==> config.mk <==
export PLATFORM = ihp-sg13g2
export DESIGN_NAME = uart_rx_fsm
export DESIGN_NICKNAME = d
export VERILOG_FILES = /design/src/rtl/uart_rx_pkg.sv /design/src/rtl/uart_rx_fsm.sv
export SDC_FILE = /design/constraint.sdc
export NUM_CORES = 1
export LEC_CHECK = 0
export BUFFER_PORTS_ARGS = -buffer_cell sg13g2_buf_1
export CAP_MARGIN = 20
export CELL_PAD_IN_SITES_DETAIL_PLACEMENT = 1
export CELL_PAD_IN_SITES_GLOBAL_PLACEMENT = 2
export CORE_AREA = 18 18 81 84
export DETAILED_ROUTE_END_ITERATION = 10
export DIE_AREA = 0 0 99 102
export MAX_ROUTING_LAYER = Metal4
export PLACE_DENSITY = 0.65
export SETUP_SLACK_MARGIN = 0.5
export SLEW_MARGIN = 25
export SYNTH_ARGS = -nofsm -noshare
export SYNTH_HDL_FRONTEND = slang
export SYNTH_SLANG_ARGS = --single-unit
export TNS_END_PERCENT = 10
==> constraint.sdc <==
create_clock -name CLK -period 1.3 [get_ports CLK]
set_input_delay 0 -clock CLK [delete_from_list [all_inputs] [get_ports CLK]]
set_output_delay 0 -clock CLK [all_outputs]
set_load 0.05 [all_outputs]
==> src/rtl/uart_rx_pkg.sv <==
// Shared types and constants for the UART receive controller.
// Holds the state encoding and the edge-index helper functions.
package uart_rx_pkg;

  typedef enum logic [2:0] {
    ST_IDLE   = 3'd0,
    ST_START  = 3'd1,
    ST_DATA   = 3'd2,
    ST_PARITY = 3'd3,
    ST_STOP   = 3'd4
  } state_e;

  // Last edge index of a bit for a given edge-counter width.
  function automatic int unsigned edge_max(input int unsigned edge_w);
    return (32'd1 << edge_w) - 32'd1;
  endfunction

  // Edge index at which the per-bit strobes fire.
  function automatic int unsigned check_point(input int unsigned edge_w);
    return edge_max(edge_w) - 32'd1;
  endfunction

endpackage

==> src/rtl/uart_rx_fsm.sv <==
// UART receive control FSM: sequences start/data/parity/stop bits and
// issues counter/sampler enables, one-cycle strobes and frame result pulses.
module uart_rx_fsm
  import uart_rx_pkg::*;
#(
  parameter int unsigned DATA_WIDTH         = 8,
  parameter int unsigned BIT_COUNTER_WIDTH  = 4,
  parameter int unsigned EDGE_COUNTER_WIDTH = 3
) (
  input  logic                          CLK,
  input  logic                          RST,
  input  logic                          RX_IN,
  input  logic                          PAR_EN,
  input  logic [BIT_COUNTER_WIDTH-1:0]  bit_cnt,
  input  logic [EDGE_COUNTER_WIDTH-1:0] edg_cnt,
  input  logic                          strt_glitch,
  input  logic                          par_err,
  input  logic                          stp_err,
  output logic                          cnt_en,
  output logic                          dat_samp_en,
  output logic                          deser_en,
  output logic                          strt_chk_en,
  output logic                          par_chk_en,
  output logic                          stp_chk_en,
  output logic                          data_valid,
  output logic                          frame_err
);

  localparam logic [EDGE_COUNTER_WIDTH-1:0] EDGE_MAX_C =
    EDGE_COUNTER_WIDTH'(edge_max(EDGE_COUNTER_WIDTH));
  localparam logic [EDGE_COUNTER_WIDTH-1:0] CHECK_PT_C =
    EDGE_COUNTER_WIDTH'(check_point(EDGE_COUNTER_WIDTH));
  localparam logic [BIT_COUNTER_WIDTH-1:0]  DATA_LAST_C =
    BIT_COUNTER_WIDTH'(DATA_WIDTH);

  state_e state_q, state_d;
  logic   par_en_q, par_en_d;
  logic   par_flag_q, par_flag_d;
  logic   data_valid_q, data_valid_d;
  logic   frame_err_q, frame_err_d;
  logic   bit_end, chk_pt;

  assign bit_end     = (edg_cnt == EDGE_MAX_C);
  assign chk_pt      = (edg_cnt == CHECK_PT_C);
  assign cnt_en      = (state_q != ST_IDLE);
  assign dat_samp_en = (state_q != ST_IDLE);
  assign data_valid  = data_valid_q;
  assign frame_err   = frame_err_q;

  always_ff @(posedge CLK) begin
    if (RST) begin
      state_q      <= ST_IDLE;
      par_en_q     <= 1'b0;
      par_flag_q   <= 1'b0;
      data_valid_q <= 1'b0;
      frame_err_q  <= 1'b0;
    end else begin
      state_q      <= state_d;
      par_en_q     <= par_en_d;
      par_flag_q   <= par_flag_d;
      data_valid_q <= data_valid_d;
      frame_err_q  <= frame_err_d;
    end
  end

  always_comb begin
    state_d      = state_q;
    par_en_d     = par_en_q;
    par_flag_d   = par_flag_q;
    data_valid_d = 1'b0;
    frame_err_d  = 1'b0;
    deser_en     = 1'b0;
    strt_chk_en  = 1'b0;
    par_chk_en   = 1'b0;
    stp_chk_en   = 1'b0;
    unique case (state_q)
      ST_IDLE: begin
        // Parity mode is frozen for the whole frame at the start edge.
        if (!RX_IN) begin
          state_d    = ST_START;
          par_en_d   = PAR_EN;
          par_flag_d = 1'b0;
        end
      end
      ST_START: begin
        strt_chk_en = chk_pt;
        if (bit_end && (bit_cnt == '0)) begin
          state_d = strt_glitch ? ST_IDLE : ST_DATA;
        end
      end
      ST_DATA: begin
        deser_en = chk_pt;
        if (bit_end && (bit_cnt == DATA_LAST_C)) begin
          state_d = par_en_q ? ST_PARITY : ST_STOP;
        end
      end
      ST_PARITY: begin
        par_chk_en = chk_pt;
        if (bit_end) begin
          state_d    = ST_STOP;
          par_flag_d = par_flag_q | par_err;
        end
      end
      ST_STOP: begin
        stp_chk_en = chk_pt;
        if (bit_end) begin
          state_d = ST_IDLE;
          if (par_flag_q || stp_err) begin
            frame_err_d = 1'b1;
          end else begin
            data_valid_d = 1'b1;
          end
        end
      end
      default: state_d = ST_IDLE;
    endcase
  end

endmodule
==> results of run 1 <==
## area by class of cell
class | instances | area, um2
timing repair buffer | 35 | 266.7
inverter | 1 | 7.258
tie | 7 | 50.80
fill | 326 | 2827
clock buffer | 3 | 27.22
sequential | 7 | 348.4
multi-input combinational | 49 | 477.2
clock inverter | 1 | 5.443
## state kept, by name, indices dropped and copies added, names as in the netlist
name	flops
state_q	3
par_flag_q	1
par_en_q	1
frame_err	1
data_valid	1
## cells by family (layout without fill, tap and decap cells)
kind of cell,Yosys count,count (layout),synth area share
buffers and inverters,2,40,0.01552
AOI/OAI and AO/OA,10,10,0.1152
and+or+nand+nor,37,37,0.4014
xor gates and xnor gates,1,1,0.01774
other,1,7,0.008870
DFF,7,7,0.4191
muxes,1,1,0.02217
## power groups by stage
stage               clock (mW)  combinational (mW)  sequential [mW]
global route             0.122               0.443            0.365
finish                   0.101               0.393            0.361
global placement             0               0.301            0.373
CTS                      0.109               0.356            0.363
detailed placement           0               0.302            0.372
floorplan                    0               0.246            0.361
## metrics by stage
| step | util | hold slack, ns | setup slack (ns) | total power [mW] |
|---|---|---|---|---|
| finish | 0.2950 | 0.03479 | 0.2906 | 0.8555 |
| global route | 0.2950 | 0.05107 | 0.2271 | 0.9295 |
| CTS | 0.2846 | 0.03084 | 0.3204 | 0.8277 |
| detailed placement | 0.2538 | 0.1765 | 0.2292 | 0.6741 |
| global placement | 0.2538 | 0.1744 | 0.2681 | 0.6737 |
| floorplan | - | 0.05268 | 0.3501 | 0.6077 |
## timing repair
action                                  4_1_cts  5_1_grt
setup buffers                                 9        4
gates resized for setup                       3        3
pin swaps                                     5        2
hold endpoints to repair                      1        0
endpoints found under the setup margin       12       13
hold buffers                                  1        0
## routing by layer
layer	global-route usage	vias to the layer above	part of all wire
Metal1	-	289	-
Metal2	0.08651	196	0.63
Metal3	0.04682	2	0.37
Metal4	0	0	0.0056
Metal5	-	-	0
## cell usage in the layout (no fill, tap or decap), drive strengths merged
cell / count
a21oi: 4
tiehi: 7
a22oi: 2
mux2: 1
nor2: 9
o21ai: 4
nand3: 3
nor2b: 3
buf: 37
nand2: 4
nand2b: 7
nand3b: 1
xor2: 1
dfrbpq: 7
nor3: 5
and2: 1
or3: 1
or2: 1
or4: 1
inv: 2
dlygate4sd3: 1
nand4: 1
## worst min-delay path by stage
| stage | startpoint | end | slack [ns] | depth (start not counted) |
|---|---|---|---|---|
| 5_1_grt | stp_err | data_valid$_SDFF_PP0_ | 0.05 | 3 |
| 2_1_floorplan | RST | state_q[0]$_SDFFE_PP0P_ | 0.05 | 1 |
| 4_1_cts | stp_err | data_valid$_SDFF_PP0_ | 0.03 | 3 |
| 3_5_place_dp | PAR_EN | par_en_q$_SDFFE_PP0P_ | 0.18 | 3 |
| 6_report | stp_err | data_valid$_SDFF_PP0_ | 0.03 | 3 |
| 3_3_place_gp | PAR_EN | par_en_q$_SDFFE_PP0P_ | 0.17 | 3 |
## critical path: cells and delay by family, from the launching register on
kind | cells | cell delay [ns]
DFF | 1 | 0.24
and+or+nand+nor | 1 | 0.25
xor gates and xnor gates | 1 | 0.10
AOI/OAI and AO/OA | 2 | 0.21
buffers and inverters | 1 | 0.10
==> results.sh, run 1 <==
export IMPL_r2r_slack_ns=0.29
export IMPL_placed_area_um2=1018
export IMPL_yosys_top_cells_area="dfrbpq_1, nor2_1, nand2b_1"
export IMPL_min_period_over_period=0.7765
export IMPL_yosysWarnings=1
export IMPL_setup_tns_final_ns=0
export IMPL_wirelength_um=2136
export IMPL_reg2reg_to="state_q[2]$_SDFFE_PP0P_"
export IMPL_gp_congestion=0.6072
export IMPL_intPower_mw=0.5500
export IMPL_crit_path_end_kind="flop"
export IMPL_syn_area_per_cell_um2=13.87
export IMPL_stdcell_area_um2=1183
export IMPL_drc_errors=0
export IMPL_hpwl_um=1645
export IMPL_grt_pass1_vias=573
export IMPL_timing_fmax_mhz=990.7
export IMPL_critPathLaunchType="flop"
export IMPL_io_buffer_count=21
export IMPL_cts_buffers=3
export IMPL_p_per_area_nw_per_um2=723.2
export IMPL_drtAntennaViolNets=0
export IMPL_cts_clk_slew_worst_paths_ns=0.06
export IMPL_cts_tree="built"
export IMPL_synth_top_area_cell="dfrbpq_1"
export IMPL_cp_startpoint="state_q[0]$_SDFFE_PP0P_"
export IMPL_grt_overflow=0
export IMPL_coreArea_um2=4010
export IMPL_grt_max_degree=8
export IMPL_seq_area_frac_synth=0.4191
export IMPL_pwr_share_comb=0.460
export IMPL_p_sw_mw=0.3053
export IMPL_ys_ff_latch=7
export IMPL_outcome="complete, no violations"
export IMPL_nets=118
export IMPL_p_leak_nw=168.0
export IMPL_dr_total_vias=487
export IMPL_seqPwrFrac=0.422
export IMPL_slew_viol_final=0
export IMPL_antenna_cells=0
export IMPL_critical_path_arrival_ns=1.04
export IMPL_taps=0
export IMPL_grt_usage=0.04464
export IMPL_final_cells=103
export IMPL_wl_metal2_um=1341
export IMPL_crit_end="state_q[2]$_SDFFE_PP0P_"
export IMPL_ir_worst_vdd_mv=4.113
export IMPL_die_w_um=99
export IMPL_dr_wl_metal4_um=12
export IMPL_dr_wl_metal3_um=782
export IMPL_drive_gt1_frac=0.1456
export IMPL_slowest_delay_ns=0.25
export IMPL_tightest_slew_ns=0.2252
export IMPL_syn_area_um2=818.3
export IMPL_syn_instance_count=59
export IMPL_dieArea_um2=10100
export IMPL_cap_viol_max_count=0
export IMPL_r2r_start="state_q[0]$_SDFFE_PP0P_"
export IMPL_place_inst=85
export IMPL_grt_first_pass_wirelength_um=3571
export IMPL_root_buffer="buf_2"
export IMPL_via_per_inst=4.728
export IMPL_yosysUniqueCellTypes=21
export IMPL_pwr_share_clk=0.118
export IMPL_fin_crit_ns=1.009
export IMPL_synth_top_area_frac=0.4191
export IMPL_synth_main_ff_cell="dfrbpq_1"
export IMPL_area_growth_pct=44.57
export IMPL_drv_fanout=0
export IMPL_clkLatencyLatePin_ns=0.15
export IMPL_drtPass1Iterations=4
export IMPL_rsz0062_at_grt="yes"
export IMPL_cts_buffer_depth=2
export IMPL_fp_dieH_um=102
export IMPL_path_cells="buf_2 -> xor2_1 -> a22oi_1 -> or4_1 -> a21oi_2"
export IMPL_start_util=0.2041
export IMPL_post_synth_top_count_cell="nor2_1"
export IMPL_hold_viol_final=0
export IMPL_cp_slowest_cell="or4_1"
export IMPL_numClockSinks=7
export IMPL_crit_fanout=7
export IMPL_required_ns=1.34
export IMPL_synth_top_cells_by_count="nor2_1, dfrbpq_1, nand2b_1, nor3_1"
export IMPL_rows=17
export IMPL_slew_headroom=0.9102
export IMPL_setup_viol=0
export IMPL_num_io_pins=22
export IMPL_hp_class="in -> reg"
export IMPL_swShare=0.3569
export IMPL_drt_iter0_drc=45
export IMPL_crit_type="reg -> reg"
export IMPL_antenna_found_initial=0
export IMPL_finClkSkew_ns=0.01134
export IMPL_htreeDepth=1
export IMPL_rr_worst_depth=5
export IMPL_avgRoutedWirePerCell_um=20.74
No activity file was read; power rests on OpenSTA's default activity.
==> run 2, diff against run 1 <==
--- a/config.mk
+++ b/config.mk
@@ -5,6 +5,7 @@
 export SDC_FILE = /design/constraint.sdc
 export NUM_CORES = 1
 export LEC_CHECK = 0
+export ABC_AREA = 1
 export BUFFER_PORTS_ARGS = -buffer_cell sg13g2_buf_1
 export CAP_MARGIN = 20
 export CELL_PAD_IN_SITES_DETAIL_PLACEMENT = 1
@@ -13,7 +14,7 @@
 export DETAILED_ROUTE_END_ITERATION = 10
 export DIE_AREA = 0 0 99 102
 export MAX_ROUTING_LAYER = Metal4
-export PLACE_DENSITY = 0.65
+export PLACE_DENSITY = 0.72
 export SETUP_SLACK_MARGIN = 0.5
 export SLEW_MARGIN = 25
 export SYNTH_ARGS = -nofsm -noshare
==> constraint.sdc (replaced) <==
create_clock -name CLK -period 0.8 [get_ports CLK]
set_input_delay 0 -clock CLK [delete_from_list [all_inputs] [get_ports CLK]]
set_output_delay 0 -clock CLK [all_outputs]
set_load 0.05 [all_outputs]
==> run 2 against run 1 <==
Compared with the run above: the flow now finishes with violations (negative hold slack, negative setup slack); routed wire length is 5.4% higher; clock skew shrank 0.0081 ns; synthesized area up 7.8%; cell area is 21% higher; core utilization is 6.2 points higher; worst setup slack worse by 0.40 ns; worst hold slack got worse by 0.055 ns; critical path type unchanged; critical endpoint is now state_q[0]$_SDFFE_PP0P_.
==> results.sh, run 2 <==
export IMPL_outcome="finished with violations"
export IMPL_violations="negative hold slack, negative setup slack"
export IMPL_syn_instance_count=71
export IMPL_syn_area_per_cell_um2=12.42
export IMPL_fp_dieH_um=102
export IMPL_drive_gt1_frac=0.3583
export IMPL_numClockSinks=7
export IMPL_hp_class="in -> reg"
export IMPL_setup_tns_final_ns=-0.8088
export IMPL_timing_fmax_mhz=1099
export IMPL_finalPower_mw=1.691
export IMPL_place_inst=110
export IMPL_drv_fanout=0
export IMPL_setup_viol=12
export IMPL_final_common_cell="buf_1"
export IMPL_largest_register_ffs=3
export IMPL_grt_max_degree=6
export IMPL_coreArea_um2=4010
export IMPL_synth_main_ff_cell="dfrbpq_1"
export IMPL_antenna_cells=0
export IMPL_grt_overflow=0
export IMPL_cp_startpoint="state_q[2]$_SDFFE_PP0P_"
export IMPL_cap_viol_max_count=0
export IMPL_ir_worst_vdd_mv=8.453
export IMPL_via_per_inst=4.533
export IMPL_r2r_slack_ns=-0.11
export IMPL_antenna_found_initial=0
export IMPL_rr_worst_depth=8
export IMPL_nets=135
export IMPL_crit_fanout=4
export IMPL_crit_top_cell="nand2_1"
export IMPL_rsz0062_at_grt="yes"
export IMPL_rows=17
export IMPL_fin_crit_ns=0.9100
export IMPL_min_period_over_period=1.138
export IMPL_yosysUniqueCellTypes=18
export IMPL_grt_usage=0.04766
export IMPL_crit_type="reg -> reg"
export IMPL_cts_clk_slew_worst_paths_ns=0.05
export IMPL_critical_path_arrival_ns=0.94
export IMPL_final_cells=120
export IMPL_path_buf_inv=2
export IMPL_critPathLaunchType="flop"
export IMPL_path_cells="buf_1 -> nor3_2 -> buf_1 -> nand2_1 -> nand3_1 -> nand2_1 -> nand2_1 -> nor2b_1"
export IMPL_yosys_top_cells_area="dfrbpq_1, nand3_1, nand2_1"
export IMPL_wirelength_um=2252
export IMPL_ys_ff_latch=7
export IMPL_regMostFlops="state_q"
export IMPL_hpwl_um=1911
export IMPL_r2r_start="state_q[2]$_SDFFE_PP0P_"
export IMPL_synth_top_area_frac=0.3889
export IMPL_tightest_slew_ns=0.1476
export IMPL_crit_path_end_kind="flop"
export IMPL_start_util=0.2199
export IMPL_htreeDepth=1
export IMPL_slowest_delay_ns=0.20
export IMPL_area_growth_pct=62.35
export IMPL_die_w_um=99
export IMPL_synth_top_cells_by_count="nand2_1, nor2_1, nand3_1, dfrbpq_1, inv_1"
export IMPL_hold_viol_final=1
export IMPL_syn_area_um2=881.8
export IMPL_p_per_area_nw_per_um2=1181
export IMPL_yosysWarnings=1
export IMPL_holdCritStartpoint="RST"
export IMPL_root_buffer="buf_2"
export IMPL_drc_errors=0
export IMPL_required_ns=0.83
export IMPL_dieArea_um2=10100
export IMPL_slew_headroom=0.9411
export IMPL_avgRoutedWirePerCell_um=18.77
export IMPL_cp_slowest_cell="dfrbpq_2"
export IMPL_hold_ws_ns=-0.01992
export IMPL_drt_iter0_drc=43
export IMPL_grt_pass1_vias=621
export IMPL_slew_viol_final=0
export IMPL_min_path_cells=2
export IMPL_num_io_pins=22
export IMPL_io_buffer_count=21
export IMPL_setup_slack_ns=-0.1100
export IMPL_cp_top_family="simple AND/OR/NAND/NOR gates"
export IMPL_cts_tree="built"
export IMPL_reg2reg_to="state_q[0]$_SDFFE_PP0P_"
export IMPL_post_synth_top_count_cell="nand2_1"
export IMPL_synth_top_area_cell="dfrbpq_1"
export IMPL_dr_total_vias=544
export IMPL_mostFrequentLayoutCells="buf_1, nand3_1"
export IMPL_p_leak_nw=156.3
export IMPL_pre_cts_ws_ns=-0.07476
export IMPL_seq_area_frac_synth=0.3889
export IMPL_hold_end="par_flag_q$_SDFFE_PP0P_"
export IMPL_grt_first_pass_wirelength_um=3873
export IMPL_cts_buffer_depth=2
export IMPL_gp_congestion=0.5851
export IMPL_clkLatencyLatePin_ns=0.15
export IMPL_drtAntennaViolNets=0
export IMPL_fillers=318
export IMPL_cts_buffers=3
export IMPL_finClkSkew_ns=0.003202
export IMPL_drtPass1Iterations=4
export IMPL_taps=0
==> run 2: worst max path at each step <==
stage | endpoint | cells past startpoint
6_report | state_q[0]$_SDFFE_PP0P_ | 8
5_1_grt | state_q[0]$_SDFFE_PP0P_ | 10
4_1_cts | state_q[1]$_SDFFE_PP0P_ | 10
3_5_place_dp | state_q[0]$_SDFFE_PP0P_ | 10
3_3_place_gp | state_q[1]$_SDFFE_PP0P_ | 6
2_1_floorplan | par_en_q$_SDFFE_PP0P_ | 5
==> run 2: layout make-up <==
type | instances | area, um2 | share of cell area
Multi-Input combinational cell | 53 | 529.8 | 0.3701
Timing Repair Buffer | 40 | 410.1 | 0.2864
Sequential cell | 7 | 350.2 | 0.2446
Inverter | 9 | 58.06 | 0.04056
Tie cell | 7 | 50.80 | 0.03549
Clock buffer | 3 | 27.22 | 0.01901
Clock inverter | 1 | 5.443 | 0.003802
==> run 2: cell families after synthesis <==
group,after synthesis,share of synthesized area
AOI/OAI and AO/OA,9,0.09461
buffers and inverters,10,0.06790
DFF,7,0.3889
other,1,0.008231
and+or+nand+nor,44,0.4403
==> run 2: report_power, final <==
part	internal, mW	switching [mW]	total (mW)
Combinational	0.401	0.492	0.893
Sequential	0.596	0.0496	0.645
Clock	0.0776	0.0751	0.153
Total	1.07	0.616	1.69
==> run 2: per-stage QoR <==
step	instance area [um2]	util
2_1_floorplan	956.2	-
3_3_place_gp	1261	0.3145
3_5_place_dp	1261	0.3145
4_1_cts	1399	0.3489
5_1_grt	1432	0.3570
6_report	1432	0.3570
==> run 2: per-layer routing <==
layer	wire [um]	GRT usage	up-vias	share of wire
Metal4	0	0	0	0
Metal1	-	-	325	-
Metal3	811	0.04831	0	0.36
Metal5	0	-	-	0
Metal2	1441	0.09450	219	0.64
==> run 2: what timing repair did <==
item,CTS,global route
gates resized for setup,21,5
endpoints found under the hold margin,1,1
pin swaps,7,3
setup buffers,4,2
endpoints found under the setup margin,15,15
==> run 3, diff against run 2 <==
--- a/config.mk
+++ b/config.mk
@@ -11,6 +11,7 @@
 export CELL_PAD_IN_SITES_DETAIL_PLACEMENT = 1
 export CELL_PAD_IN_SITES_GLOBAL_PLACEMENT = 2
 export CORE_AREA = 18 18 81 84
+export CTS_BUF_LIST = sg13g2_buf_4 sg13g2_buf_8
 export DETAILED_ROUTE_END_ITERATION = 10
 export DIE_AREA = 0 0 99 102
 export MAX_ROUTING_LAYER = Metal4
==> run 3 against run 2 <==
Compared with the run above: critical path depth shrank 2; the run still ends with negative hold slack, negative setup slack unresolved; sequential cell count is the same; die area is the same; worst setup slack lost 0.032 ns; largest cell class unchanged; via count grew 1.3%; sequential power is essentially flat; highest routed layer unchanged; clock skew shrank 0.00083 ns; global-route usage grew 0.086 points.
==> results.sh, run 3 (same netlist as run 2, synthesis figures left out) <==
export IMPL_p_leak_nw=154.7
export IMPL_rsz0062_at_grt="yes"
export IMPL_mostFrequentLayoutCells="buf_1, nand3_1"
export IMPL_nets=137
export IMPL_intPower_mw=1.150
export IMPL_required_ns=0.80
export IMPL_antenna_cells=0
export IMPL_path_cells="inv_2 -> nor3_2 -> buf_2 -> buf_1 -> nor2b_2 -> buf_8"
export IMPL_area_growth_pct=65.84
export IMPL_avgRoutedWirePerCell_um=19.08
export IMPL_p_per_area_nw_per_um2=1214
export IMPL_final_common_cell="buf_1"
export IMPL_place_inst=110
export IMPL_fin_crit_ns=0.9418
export IMPL_num_io_pins=22
export IMPL_cts_buffer_depth=2
export IMPL_final_cells=122
export IMPL_critPathLaunchType="flop"
export IMPL_min_period_over_period=1.177
export IMPL_hold_ws_ns=-0.03142
export IMPL_crit_path_end_kind="output port"
export IMPL_stdcell_area_um2=1462
export IMPL_hold_end="par_flag_q$_SDFFE_PP0P_"
export IMPL_numClockSinks=7
export IMPL_hold_viol_final=1
export IMPL_rr_worst_depth=7
export IMPL_placed_area_um2=1261
export IMPL_tightest_slew_ns=0.1350
export IMPL_cp_slowest_cell="dfrbpq_2"
export IMPL_r2r_start="state_q[1]$_SDFFE_PP0P_"
export IMPL_fillers=317
export IMPL_drt_iter0_drc=46
export IMPL_grt_usage=0.04852
export IMPL_p_sw_mw=0.6255
export IMPL_r2r_slack_ns=-0.13
export IMPL_dr_total_vias=551
export IMPL_holdCritStartpoint="RST"
export IMPL_regMostFlops="state_q"
export IMPL_setup_viol=13
export IMPL_io_buffer_count=21
export IMPL_clkLatencyLatePin_ns=0.16
export IMPL_drtPass1Iterations=2
export IMPL_timing_fmax_mhz=1062
export IMPL_swShare=0.3522
export IMPL_min_path_cells=2
export IMPL_slowest_delay_ns=0.19
export IMPL_cap_viol_max_count=0
export IMPL_cp_startpoint="state_q[1]$_SDFFE_PP0P_"
export IMPL_rows=17
export IMPL_dieArea_um2=10100
export IMPL_register_area_um2=350.2
export IMPL_pwr_share_comb=0.513
export IMPL_cts_tree="built"
export IMPL_grt_first_pass_wirelength_um=3945
export IMPL_drtAntennaViolNets=0
export IMPL_violations="negative hold slack, negative setup slack"
export IMPL_slew_headroom=0.9462
export IMPL_start_util=0.2199
export IMPL_critical_path_arrival_ns=0.94
export IMPL_antenna_found_initial=0
export IMPL_setup_slack_ns=-0.1418
export IMPL_crit_type="reg -> out"
export IMPL_hpwl_um=1911
export IMPL_slew_viol_final=0
export IMPL_drv_fanout=0
export IMPL_reg2reg_to="state_q[1]$_SDFFE_PP0P_"
export IMPL_via_per_inst=4.516
export IMPL_htreeDepth=1
export IMPL_fp_dieH_um=102
export IMPL_wirelength_um=2328
export IMPL_ir_worst_vdd_mv=12.41
export IMPL_seqPwrFrac=0.363
export IMPL_gp_congestion=0.5851
export IMPL_largest_register_ffs=3
export IMPL_cts_clk_slew_worst_paths_ns=0.03
export IMPL_die_w_um=99
export IMPL_cts_buffers=3
export IMPL_grt_pass1_vias=618
export IMPL_drive_gt1_frac=0.3689
export IMPL_outcome="finished with violations"
export IMPL_grt_overflow=0
export IMPL_taps=0
export IMPL_root_buffer="buf_4"
export IMPL_crit_fanout=5
export IMPL_coreArea_um2=4010
export IMPL_grt_max_degree=6
export IMPL_finClkSkew_ns=0.002370
export IMPL_pwr_share_clk=0.125
export IMPL_multi_input_area_um2=529.8
export IMPL_hp_class="in -> reg"
export IMPL_drc_errors=0
export IMPL_fin_util=0.3647
export IMPL_setup_tns_final_ns=-0.9226
## run 3: cell count changes in the layout (fill, tap and decap cells not counted)
cell	previous run	this run
inv_2	2	3
buf_2	7	6
buf_4	2	5
inv_4	1	0
## run 3: how the worst max path moves through the flow
| stage | end | slack (ns) | depth (start not counted) |
|---|---|---|---|
| 3_3_place_gp | state_q[1]$_SDFFE_PP0P_ | -0.08 | 6 |
| 6_report | deser_en | -0.14 | 6 |
| 5_1_grt | state_q[1]$_SDFFE_PP0P_ | -0.22 | 7 |
| 3_5_place_dp | state_q[0]$_SDFFE_PP0P_ | -0.07 | 10 |
| 2_1_floorplan | par_en_q$_SDFFE_PP0P_ | -0.01 | 5 |
| 4_1_cts | deser_en | -0.1 | 5 |
## run 3: power groups by stage
stage	logic, mW	registers (mW)	clock network [mW]
global route	1.02	0.653	0.249
floorplan	0.537	0.640	0
detailed placement	0.760	0.650	0
finish	0.910	0.644	0.222
global placement	0.753	0.647	0
CTS	0.864	0.642	0.225
## run 3: final cells by class
type,instances,share of cell area
multi-input combinational,53,0.3623
timing repair buffer,42,0.2928
sequential,7,0.2395
inverter,9,0.03722
tie,7,0.03474
clock buffer,3,0.02978
clock inverter,1,0.003722
## run 3: worst max-delay path: cells and delay by family (launching register included)
kind | cells | cell delay, ns
buffers and inverters | 4 | 0.35
DFF | 1 | 0.19
and+or+nand+nor | 2 | 0.25
## run 3: per-stage QoR
step	setup slack (ns)	power [mW]
4_1_cts	-0.09823	1.731
5_1_grt	-0.2185	1.925
3_5_place_dp	-0.07476	1.410
3_3_place_gp	-0.08068	1.401
2_1_floorplan	-0.01413	1.177
6_report	-0.1418	1.776
## run 3: routing by layer
layer	wire length, um	global-route usage	share of wire	vias to the layer above
Metal1	-	-	-	327
Metal2	1521	0.09779	0.65	224
Metal3	806	0.04794	0.35	0
Metal4	0	0	0	0
Metal5	0	-	0	-
## run 3: what timing repair did
action / CTS / global route
setup endpoints to repair: 15 / 15
hold endpoints to repair: 1 / 1
pin swaps: 6 / 5
resized for setup: 19 / 7
setup buffers: 5 / 3
